## src/rtl/dac_seq_master.sv

```systemverilog
// DAC sequence initiator: steps a 14-bit code through a programmed ramp and
// hands each point to the DAC driver over a req/ack level handshake.
module dac_seq_master (
  input  logic        clk,
  input  logic        rst_n,
  input  logic        start,
  input  logic        stop,
  input  logic [13:0] reg_start_val,
  input  logic [13:0] reg_step,
  input  logic [15:0] reg_point_num,
  input  logic [31:0] reg_interval,
  input  logic [31:0] reg_timeout,
  input  logic        reg_loop,
  input  logic        dac_ack,
  output logic        dac_req,
  output logic [13:0] dac_val,
  output logic        ack_clr,
  output logic        busy,
  output logic        done,
  output logic        err_timeout,
  output logic [15:0] point_idx
);

  typedef enum logic [2:0] {IDLE, PRE_CLR, WAIT_ACK, ACK_CLR, GAP} state_t;

  state_t      state, state_nx;
  logic [13:0] c_start, c_step, val_nx;
  logic [15:0] c_last, idx_nx;
  logic [31:0] c_gap, c_to, cnt, cnt_nx;
  logic        c_loop, stop_seen, stop_nx, to_hit, to_nx, err_nx, done_nx, cfg_ld;

  always_comb begin
    state_nx = state;
    val_nx   = dac_val;
    idx_nx   = point_idx;
    cnt_nx   = cnt;
    stop_nx  = stop_seen | stop;
    to_nx    = to_hit;
    err_nx   = err_timeout;
    done_nx  = 1'b0;
    cfg_ld   = 1'b0;
    case (state)
      IDLE: begin
        stop_nx = 1'b0;
        if (start && !stop) begin
          cfg_ld   = 1'b1;
          val_nx   = reg_start_val;
          idx_nx   = '0;
          err_nx   = 1'b0;
          to_nx    = 1'b0;
          state_nx = PRE_CLR;
        end
      end
      PRE_CLR: begin
        cnt_nx   = 32'd1;
        state_nx = WAIT_ACK;
      end
      WAIT_ACK: begin
        // ack only trusted once req has been up long enough to cross the driver's sync
        if (dac_ack && cnt >= 32'd3) begin
          state_nx = ACK_CLR;
        end else if (c_to != '0 && cnt == c_to) begin
          to_nx    = 1'b1;
          err_nx   = 1'b1;
          state_nx = ACK_CLR;
        end else if (cnt != '1) begin
          cnt_nx = cnt + 32'd1;
        end
      end
      ACK_CLR: begin
        cnt_nx   = 32'd1;
        state_nx = to_hit ? IDLE : GAP;
      end
      GAP: begin
        if (cnt == c_gap) begin
          cnt_nx = 32'd1;
          if (stop_nx) begin
            state_nx = IDLE;
          end else if (point_idx == c_last) begin
            if (c_loop) begin
              val_nx   = c_start;
              idx_nx   = '0;
              state_nx = WAIT_ACK;
            end else begin
              done_nx  = 1'b1;
              state_nx = IDLE;
            end
          end else begin
            val_nx   = dac_val + c_step;
            idx_nx   = point_idx + 16'd1;
            state_nx = WAIT_ACK;
          end
        end else begin
          cnt_nx = cnt + 32'd1;
        end
      end
      default: state_nx = IDLE;
    endcase
  end

  always_ff @(posedge clk or negedge rst_n) begin
    if (!rst_n) begin
      state       <= IDLE;
      cnt         <= '0;
      stop_seen   <= 1'b0;
      to_hit      <= 1'b0;
      c_start     <= '0;
      c_step      <= '0;
      c_last      <= '0;
      c_gap       <= 32'd2;
      c_to        <= '0;
      c_loop      <= 1'b0;
      dac_req     <= 1'b0;
      dac_val     <= '0;
      ack_clr     <= 1'b0;
      busy        <= 1'b0;
      done        <= 1'b0;
      err_timeout <= 1'b0;
      point_idx   <= '0;
    end else begin
      state       <= state_nx;
      cnt         <= cnt_nx;
      stop_seen   <= stop_nx;
      to_hit      <= to_nx;
      dac_req     <= (state_nx == WAIT_ACK);
      ack_clr     <= (state_nx == PRE_CLR) || (state_nx == ACK_CLR);
      busy        <= (state_nx != IDLE);
      done        <= done_nx;
      err_timeout <= err_nx;
      dac_val     <= val_nx;
      point_idx   <= idx_nx;
      if (cfg_ld) begin
        c_start <= reg_start_val;
        c_step  <= reg_step;
        c_last  <= (reg_point_num == '0) ? 16'd0 : reg_point_num - 16'd1;
        c_gap   <= (reg_interval < 32'd2) ? 32'd2 : reg_interval;
        c_to    <= reg_timeout;
        c_loop  <= reg_loop;
      end
    end
  end

endmodule

```

## config.mk

```make
export PLATFORM = asap7
export DESIGN_NAME = dac_seq_master
export DESIGN_NICKNAME = d
export VERILOG_FILES = /design/src/rtl/dac_seq_master.sv
export SDC_FILE = /design/constraint.sdc
export NUM_CORES = 1
export LEC_CHECK = 0
export ABC_CLOCK_PERIOD_IN_PS = 980
export BUFFER_PORTS_ARGS = -buffer_cell BUFx3_ASAP7_75t_R
export CORE_ASPECT_RATIO = 2
export CORE_MARGIN = 1
export CORE_UTILIZATION = 47
export CORNER = TC
export DETAILED_ROUTE_END_ITERATION = 16
export PLACE_DENSITY = 0.73
export RECOVER_POWER = 100
export REMOVE_ABC_BUFFERS = 1
export SLEW_MARGIN = 20
export SYNTH_ARGS = -nofsm -noshare
export SYNTH_HDL_FRONTEND = slang
export SYNTH_SLANG_ARGS = --single-unit
```

## constraint.sdc

```tcl
# times in ps, capacitances in fF
create_clock -name clk -period 980 [get_ports clk]
set_input_delay 49 -clock clk [delete_from_list [all_inputs] [get_ports clk]]
set_output_delay 49 -clock clk [all_outputs]
set_load 0.5 [all_outputs]
```

# Word level (Yosys, flattened, before mapping)

Cells that the tools add are included.

Word-level logic and storage cells: 98
Latch bits: 0
Output and inout bits: 35
Memories: 0
Bits in writable memories: 0
Memory bits (read-only): 0
Register bits after elaboration: 180

Muxes and demuxes: 40
Div/mod/pow operators: 0
Equality and inequality tests: 19
Multipliers: 0
Shift-type cells: 0
Bitwise logic cells: 1
$lt $le $gt $ge: 2
Add/subtract/negate cells: 4
Reductions and logical operators: 16

Operators by type and width:

| operator                                                                             | number |
|---|---|
| 32-bit two-way mux                                                                   | 5 |
| 16-bit two-way mux                                                                   | 6 |
| 32-bit case mux with 3 select lines                                                  | 1 |
| 14-bit two-way mux                                                                   | 5 |
| 32-bit == test                                                                       | 2 |
| 32-bit by 1-bit adder with 32-bit output, second input constant                      | 1 |
| 32-bit by 2-bit greater-or-equal comparator with 1-bit output, second input constant | 1 |
| 32-bit by 2-bit less-than comparator with 1-bit output, second input constant        | 1 |
| 32-bit inequality test, second input constant                                        | 1 |
| 16-bit case mux with 2 select lines                                                  | 1 |
| 32-bit nonzero test                                                                  | 1 |
| 14-bit case mux with 2 select lines                                                  | 1 |
| 3-bit two-way mux                                                                    | 7 |
| 16-bit by 1-bit adder with 16-bit output, second input constant                      | 1 |
| 16-bit == test                                                                       | 1 |
| 16-bit zero test                                                                     | 1 |
| 16-bit by 1-bit subtractor with 16-bit output, second input constant                 | 1 |
| 3-bit case mux with 5 select lines                                                   | 1 |
| 14-bit adder                                                                         | 1 |
| 2-bit inequality test, second input constant                                         | 7 |
| 3-bit by 2-bit == test with 1-bit output, second input constant                      | 4 |
| 1-bit two-way mux                                                                    | 11 |
| 4-bit AND reduction                                                                  | 2 |
| 3-bit by 1-bit == test with 1-bit output, second input constant                      | 2 |
| 13 further kinds                                                                     | 17 |

# Longest topological paths before layout

Gate-level depths: netlist of the first run.

Depth after elaboration: 7
Gate-level depth with buffers: 12
Depth with buffers taken out: 11

# Worst setup path after synthesis of the first run

Ideal clock, no wire load.

Kind: reg-to-reg
Start point: register cnt[2]
End point: register cnt[16]
Cell stages (with the launch flop): 12
Arrival time: 494.0 ps
Slack: 459.5 ps
Period minus slack after synthesis: 520.5 ps
Required time: 953.5 ps
Path through: DFFASRHQNx1 BUFx6f OR4x1 OR5x1 OR5x1 OR5x1 OR3x1 OR4x1 AND2x4 BUFx6f OA21x2 AOI21x1

Longest elaborated chain between the ends: 5
Elaborated cells on any way between the ends: 16
Classes of those cells: 1 x add/sub; 1 x order compare; 6 x eq/ne; 5 x mux; 3 x reduce/logical

RTL lines:

| item                                     | line   | source |
|---|---|---|
| from (decl)                              | 29     | `logic [31:0] c_gap, c_to, cnt, cnt_nx;` |
| from (signal assigned)                   | 122    | `cnt <= cnt_nx;` |
| 32-bit by 1-bit adder with 32-bit output | 67, 94 |  |
| 32-bit two-way mux                       | 66     | `end else if (cnt != '1) begin` |
| 32-bit two-way mux                       | 62     | `end else if (c_to != '0 && cnt == c_to) begin` |
| 32-bit two-way mux                       | 60     | `if (dac_ack && cnt >= 32'd3) begin` |
| 32-bit case mux with 3 select lines      | 42     | `case (state)` |

Parallel ways exist; a longest one is shown, timed or not. The select of a mux whose other input is x is not followed.
A chain may end at the register's enable or synchronous reset.

# Worst setup path in the final report of the first run

Start point: register cnt[2]
End point: register cnt[24]

Same word-level chain as after synthesis.

==> results of run 1 <==
-- final timing paths --
check | cells past startpoint | startpoint | end | slack [ps]
worst min register to register | 1 | c_last[12] | c_last[12] | 58
worst max-delay path | 9 | cnt[2] | cnt[24] | 347
max in group asynchronous | 5 | rst_n | cnt[24] | 560
worst min-delay path | 3 | reg_timeout[20] | c_to[20] | 4
min in group asynchronous | 3 | rst_n | c_step[5] | 53
worst max register to register | 9 | cnt[2] | cnt[24] | 347
-- layout make-up --
cell class                      instances  area, µm²
Fill cell                            1691      136.3
Inverter                               77      3.368
Sequential cell                       179      67.86
Timing Repair Buffer                  269      21.24
Multi-Input combinational cell        732      80.10
Tie cell                              179      7.829
Clock inverter                         12      1.589
Tap cell                              190      5.540
Clock buffer                           20      5.861
-- routing by layer --
| metal | up-vias | GRT usage [%] |
|---|---|---|
| M5 | 0 | 4.919 |
| M3 | 657 | 24.60 |
| M4 | 123 | 1.949 |
| M2 | 6383 | 20.08 |
| M1 | 4270 | - |
| M6 | 0 | 0 |
| M7 | - | 0 |
-- placed cells by master (no fill, tap or decap), types with 3 or more instances in the layout --
cell,netlist,routed
AND3x1,20,20
AND2x2,22,23
NOR2x1,97,97
OA21x2,40,40
OAI21x1,36,36
AND5x1,7,7
TIEHIx1,1,179
AO21x1,137,137
OR5x1,15,15
NAND2x1,37,38
DFFASRHQNx1,179,179
INVx5,0,3
XOR2x2,67,67
AOI21x1,11,11
AO32x1,8,8
AND4x1,28,28
OR3x1,38,38
XNOR2x2,44,44
INVx1,77,77
AO31x2,5,5
OR4x1,36,36
OA31x2,5,5
BUFx2,63,157
BUFx8,0,3
BUFx3,2,112
MAJx2,11,11
OAI22x1,8,8
INVx3,0,4
OA22x2,6,6
OR2x2,23,23
OA211x2,15,15
BUFx16f,0,16
AO22x1,3,3
-- through the flow --
stage          hold WS [ps]  power (mW)  instances  util [%]
6_report              4.086       1.275       1658     58.66
4_1_cts              0.3555       1.283       1652     58.79
5_1_grt              0.3584       1.317       1658     58.66
3_5_place_dp          59.21       1.044       1509     54.07
3_3_place_gp          58.66       1.040       1509     54.07
2_1_floorplan         22.33      0.9495       1167         -
-- sequential cells by signal, indices dropped and copies added, names as in the netlist, 3 cells and up --
register / count
c_step: 14
cnt: 32
dac_val: 14
c_last: 16
c_to: 32
point_idx: 16
state: 3
c_gap: 32
c_start: 14
-- logic make-up after synthesis --
group / share of synthesized area (%)
adders and majority gates: 1.051
DFF: 43.31
AOI/OAI and AO/OA: 19.35
and+or+nand+nor: 19.43
other: 0.02791
xor gates and xnor gates: 11.36
buffers and inverters: 5.471
-- worst register-to-register path, stage delays in order (launching register included) --
cell	delay [ps]
DFFASRHQNx1	90
OR4x1	66
OR5x1	65
OR5x1	74
OR5x1	62
OR3x1	41
OR4x1	49
NAND2x1	86
OA31x2	57
OA21x2	22
-- report_power, final --
part / internal [mW] / leakage (nW) / switching [mW]
Sequential: 0.324 / 29.7 / 0.120
Combinational: 0.351 / 91.9 / 0.252
Clock: 0.133 / 10.6 / 0.0957
Total: 0.808 / 132 / 0.467
-- what timing repair did --
| item | in CTS | in global routing |
|---|---|---|
| endpoints found under the hold margin | 122 | 7 |
| hold buffers | 111 | 3 |
| resized for setup | 0 | 0 |
==> flow_metrics.tcl, run 1 <==
set metrics [dict create \
    crit_top_cell "OR5x1" \
    dieWidth_um 14.91 \
    routed_wl_um 3605 \
    insertion_delay_ps 81 \
    grt_start_max_net_pins 123 \
    synth_cell_types 41 \
    cts.sinks 179 \
    grt_first_pass_wirelength_um 5571 \
    end_kind "flip-flop" \
    path_clk_slew_ps 15 \
    synth-seq-cells 179 \
    numPortBuffers 148 \
    startpoint_type "flip-flop" \
    syn_to_final_growth_pct 23.42 \
    slew-limit-headroom_pct -29.51 \
    place_area_um2 178.3 \
    die-area_um2 414.8 \
    highest_layer "M5" \
    final_area_um2 193.4 \
    max_stage_delay_ps 90 \
    worstSetupPathType "flip-flop to flip-flop" \
    path_max_fanout 23 \
    syn_inst 1057 \
    cts_tree "done" \
    core_area_um2 329.7 \
    cp_cell_sequence "OR4x1 > OR5x1 > OR5x1 > OR5x1 > OR3x1 > OR4x1 > NAND2x1 > OA31x2 > OA21x2" \
    setup_tns_ps 0 \
    timing.final.crit_period_ps 632.7 \
    yosysTopAreaCell "DFFASRHQNx1" \
    violations "slew limit" \
    drt_iter0_drc 253 \
    yosysMostFrequentCell "DFFASRHQNx1" \
    dr.pass1.iters 4 \
    p_per_area_nw_per_um2 6595 \
    postCtsSetupBuffers 0 \
    vias 11433 \
    place_hpwl_um 2714 \
    leakagePower_nw 132.3 \
    status "finished, violations left" \
    h-tree-depth 4 \
    slew_violations 120 \
    start_util_pct 47.53 \
    wl_per_cell_um 2.174 \
    fmaxAchievable_mhz 1581 \
    synth_ff_type "DFFASRHQNx1" \
    crit_arrival_ps 692 \
    cp_slowest_cell "DFFASRHQNx1" \
    wl_m2_um 1161 \
    layout-drive-gt1-share_pct 36.92 \
    setup_slack_ps 347.3 \
    path_delay_family "simple AND/OR/NAND/NOR gates" \
    cts_root_buf "BUFx8" \
    synth_warnings 1 \
    syn_avg_cell_area_um2 0.1482 \
    gp_congestion 0.6060 \
    dp_worst_setup_slack_ps 397.2 \
    synth_area_um2 156.7 \
    ir_drop_mv 2.056 \
    vias_per_cell 6.896 \
    numCtsBuffers 17 \
    antenna_left 0 \
    antenna_cells 0 \
    setup_viol_count_final 0 \
    grt_usage_pct 10.63 \
    final_hold_viol_count 0 \
    rsz0062_at_grt "false" \
    cts_max_path_buffers 2 \
    grt_overflow 0 \
    worst_pin_slew_ps 414.4 \
    required_ps 1039 \
    period_share_pct 64.56 \
    synthTopCellsByCount "179 x DFFASRHQNx1, 137 x AO21x1, 97 x NOR2x1" \
    m3WireLength_um 1997 \
    wl_m4_um 245 \
    hold_class "input pin to flip-flop" \
    synth_area_leaders "DFFASRHQNx1 43%, AO21x1 7.6%, XOR2x2 6.9%, NOR2x1 5.4%, XNOR2x2 4.5%" \
    grt_pass1_vias 10932 \
    skew_ps 7.148 \
    ios 149 \
    seq_area_frac_synth_pct 43.31 \
    yosysTopAreaCellShare_pct 43.31 \
    die_y_um 27.82 \
    drv_cap 0 \
    finalNetCount 1570 \
    synthArstFlopShare_pct 100.0 \
    worst-path-buf-inv 0 \
    drc 0 \
    rows 95 \
]
(Power assumes the default switching activity.)
==> inputs of run 2 (changes only) <==
Settings changed: ABC_CLOCK_PERIOD_IN_PS 980 to 591.
Clock period 980 ps to 591 ps, I/O delays scaled along.
==> flow_metrics.tcl, run 2 (same netlist as run 1, synthesis figures left out) <==
set metrics [dict create \
    startpoint_type "flip-flop" \
    final_hold_viol_count 0 \
    violations "slew limit" \
    grt_overflow 0 \
    die-area_um2 414.8 \
    cts_tree "done" \
    vias 12041 \
    die_y_um 27.82 \
    period_share_pct 93.73 \
    core_area_um2 329.7 \
    drt_iter0_drc 289 \
    place_hpwl_um 2676 \
    slew_violations 166 \
    path_max_fanout 23 \
    slew-limit-headroom_pct -37.90 \
    grt_pass1_vias 11479 \
    ir_drop_mv 3.193 \
    antenna_cells 0 \
    setup_viol_count_final 0 \
    vias_per_cell 6.616 \
    gp_congestion 0.6000 \
    p_per_area_nw_per_um2 10660 \
    antenna_left 0 \
    grt_first_pass_wirelength_um 5715 \
    worstSetupPathType "flip-flop to flip-flop" \
    grt_usage_pct 10.89 \
    final_cell_mix "305 x BUFx2, 179 x DFFASRHQNx1, 179 x TIEHIx1" \
    timing.final.crit_period_ps 553.9 \
    layout_commonest_cell "BUFx2" \
    start_util_pct 47.53 \
    cts_max_path_buffers 2 \
    end_kind "flip-flop" \
    worst_pin_slew_ps 441.3 \
    setup_tns_ps 0 \
    numCtsBuffers 17 \
    skew_ps 7.845 \
    postCtsSetupBuffers 0 \
    required_ps 650 \
    leakagePower_nw 146.7 \
    top_regs "c_gap x32, c_to x32, cnt x32" \
    grt_start_max_net_pins 136 \
    cts.sinks 179 \
    drc 0 \
    fmaxAchievable_mhz 1805 \
    crit_arrival_ps 613 \
    cts_root_buf "BUFx8" \
    rows 95 \
    numPortBuffers 148 \
    drv_cap 0 \
    routed_wl_um 3722 \
    rsz0062_at_grt "false" \
    wl_per_cell_um 2.045 \
    status "finished, violations left" \
    hold_class "input pin to flip-flop" \
    dr.pass1.iters 4 \
    whs_ps 2.254 \
    finalNetCount 1733 \
    h-tree-depth 4 \
    syn_to_final_growth_pct 31.26 \
    path_clk_slew_ps 17 \
    layout-drive-gt1-share_pct 43.25 \
    rrSetupSlack_ps 37 \
    insertion_delay_ps 82 \
    cts-resized-gates 0 \
    ios 149 \
    dieWidth_um 14.91 \
]
==> run 2: stage by stage <==
stage                     total power [mW]  setup WS [ps]  std cells  util (%)  area [µm²]
after floorplan                      1.574         -505.9       1167         -       159.3
after global placement               1.735          48.23       1527     54.59       179.9
after detailed placement             1.744          43.81       1527     54.59       179.9
after CTS                            2.192          37.05       1806     62.22       205.1
after global routing                 2.260          28.50       1820     62.39       205.7
final                                2.193          37.07       1820     62.39       205.7
==> run 2: per-layer routing <==
layer  vias to the layer above  wire length [µm]  global-route usage [%]
M6                           2                 1                       0
M7                           -                 2                       0
M2                        6637              1153                   20.37
M1                        4595                 -                       -
M4                         129               269                   2.250
M5                           2               201                   4.578
M3                         676              2094                   25.50
==> run 2: path summary, 6_finish.rpt <==
path / startpoint / endpoint / cells past startpoint
worst min-delay path: reg_start_val[3] / dac_val[3] / 5
worst max-delay path: cnt[2] / cnt[26] / 9
worst max register to register: cnt[2] / cnt[26] / 9
max in group asynchronous: rst_n / c_to[21] / 5
min in group asynchronous: rst_n / cnt[9] / 4
worst min register to register: c_last[13] / c_last[13] / 1
==> run 2: what timing repair did <==
item                                    4_1_cts  5_1_grt
endpoints found under the setup margin        0        0
endpoints found under the hold margin       211       12
hold buffers                                248       12
==> run 2: final cells by class <==
class,instances,area (µm²)
Inverter,77,3.368
Timing Repair Buffer,432,33.84
Fill cell,1718,124.0
Clock inverter,6,0.5103
Tap cell,190,5.540
Clock buffer,25,6.561
Sequential cell,179,67.86
Tie cell,179,7.829
Multi-Input combinational cell,732,80.16
==> run 2: critical path, cell delays in order (launching register included) <==
cell	delay, ps
DFFASRHQNx1	60
OR4x1	57
OR5x1	65
OR5x1	73
OR5x1	61
OR3x1	42
OR4x1	54
NAND2x2	53
OR3x1	36
AND3x1	27
==> run 2: power by group <==
part	total [mW]	switching, mW	internal [mW]
clock network	0.382	0.147	0.235
logic	1.10	0.457	0.640
registers	0.714	0.177	0.537
total	2.19	0.781	1.41
==> inputs of run 3 (changes only) <==
Settings changed: CORE_UTILIZATION 47 to 59, PLACE_DENSITY 0.73 to 0.87.
==> flow_metrics.tcl, run 3 (same netlist as run 1, synthesis figures left out) <==
set metrics [dict create \
    status "finished, violations left" \
    violations "capacitance limit, slew limit" \
    multi_input_area_um2 80.16 \
    wl_per_cell_um 2.142 \
    syn_to_final_growth_pct 30.14 \
    crit_top_cell "OR5x1" \
    required_ps 651 \
    grt_overflow 0 \
    post-route-util_pct 77.61 \
    drv_cap 1 \
    slew_violations 110 \
    hold_depth 5 \
    slew-limit-headroom_pct -56.80 \
    r2r_cells 9 \
    routed_wl_um 3844 \
    dieWidth_um 13.52 \
    rows 85 \
    fmaxAchievable_mhz 1766 \
    finalNetCount 1727 \
    path_clk_slew_ps 15 \
    startpoint_type "flip-flop" \
    dr.pass1.iters 4 \
    antenna_cells 0 \
    n_fill_cell 1089 \
    hold_class "input pin to flip-flop" \
    max_stage_delay_ps 77 \
    place_hpwl_um 2528 \
    rsz0062_at_grt "false" \
    cp_cell_sequence "OR4x1 > OR5x1 > OR5x1 > OR5x1 > OR3x1 > OR4x1 > NAND2x2 > OA31x2 > OA21x2" \
    grt_pass1_vias 11818 \
    final_cell_mix "301 x BUFx2, 179 x DFFASRHQNx1, 179 x TIEHIx1" \
    insertion_delay_ps 84 \
    numPortBuffers 148 \
    die-area_um2 338.7 \
    antenna_left 0 \
    p_per_area_nw_per_um2 10620 \
    grt_usage_pct 13.88 \
    path_max_fanout 23 \
    gp_congestion 0.6102 \
    h-tree-depth 4 \
    ir_drop_mv 3.719 \
    cts.sinks 179 \
    core_area_um2 262.7 \
    skew_ps 12.72 \
    end_kind "flip-flop" \
    layout-drive-gt1-share_pct 43.08 \
    top_regs "c_gap x32, c_to x32, cnt x32" \
    start_util_pct 59.64 \
    final_area_um2 203.9 \
    vias 12709 \
    grt_first_pass_wirelength_um 5942 \
    timing.final.crit_period_ps 566.1 \
    cp_slowest_cell "DFFASRHQNx1" \
    grt_start_max_net_pins 110 \
    setup_viol_count_final 0 \
    worstSetupPathType "flip-flop to flip-flop" \
    ios 149 \
    drc 0 \
    worst_pin_slew_ps 501.8 \
    crit_arrival_ps 627 \
    drt_iter0_drc 296 \
    cts_root_buf "BUFx8" \
    place_area_um2 179.4 \
    cts_max_path_buffers 2 \
    cts-resized-gates 0 \
    final_hold_viol_count 0 \
    whs_ps 1.022 \
    regArea_um2 67.86 \
    numCtsBuffers 17 \
    cts_tree "done" \
    die_y_um 25.05 \
    period_share_pct 95.79 \
    postCtsSetupBuffers 0 \
    leakagePower_nw 144.2 \
    vias_per_cell 7.080 \
    layout_commonest_cell "BUFx2" \
]
-- run 3: cell types whose count changed in the layout (fill, tap and decap cells not counted) --
| cell | change |
|---|---|
| BUFx10 | -3 |
| BUFx2 | -4 |
| BUFx24 | -1 |
| BUFx3 | -1 |
| BUFx8 | -1 |
| INVx3 | +1 |
| INVx4 | +3 |
| INVx5 | +1 |
-- run 3: report_power, final --
part / total, mW / leakage (nW) / internal, mW / switching, mW
clock: 0.372 / 10.3 / 0.218 / 0.154
sequential: 0.717 / 29.7 / 0.537 / 0.180
combinational: 1.08 / 104 / 0.623 / 0.454
-- run 3: worst max-delay path, delay by kind of cell (launching register included) --
family / cells / cell delay (ps)
and+or+nand+nor: 7 / 396
AOI/OAI and AO/OA: 2 / 65
DFF: 1 / 77
-- run 3: stage by stage --
stage                     TNS [ps]  cells  worst slack (ps)  total power, mW
after CTS                        0   1773             32.79            2.154
after floorplan             -33117   1167            -505.9            1.574
after global routing             0   1795             15.54            2.225
final                            0   1795             24.87            2.166
after global placement           0   1508             48.70            1.712
after detailed placement         0   1508             41.18            1.733
-- run 3: final timing paths --
kind	from	end	slack [ps]
worst max-delay path	cnt[10]	cnt[24]	25
worst min-delay path	reg_interval[1]	c_gap[1]	1
worst max register to register	cnt[10]	cnt[24]	25
worst min register to register	c_last[12]	c_last[12]	59
max in group asynchronous	rst_n	c_to[8]	356
min in group asynchronous	rst_n	c_gap[11]	34
-- run 3: final cells by class --
type	count	area share [%]
clock inverters	11	0.4648
repair buffers	426	16.13
multi-input cells	732	39.31
well taps	170	2.431
flip-flops and latches	179	33.28
inverters	77	1.652
tie cells	179	3.840
clock buffers	21	2.896
-- run 3: timing repair --
| action | 4_1_cts | 5_1_grt |
|---|---|---|
| endpoints found under the setup margin | 0 | 0 |
| hold buffers | 233 | 22 |
| endpoints found under the hold margin | 207 | 22 |
-- run 3: metal layers --
layer / wire, µm / track usage [%] / up-vias
M1: - / - / 4584
M6: 0 / 0 / 0
M5: 94 / 3.539 / 0
M7: 0 / 0 / -
M2: 1159 / 28.94 / 6961
M4: 456 / 3.370 / 83
M3: 2134 / 31.36 / 1081
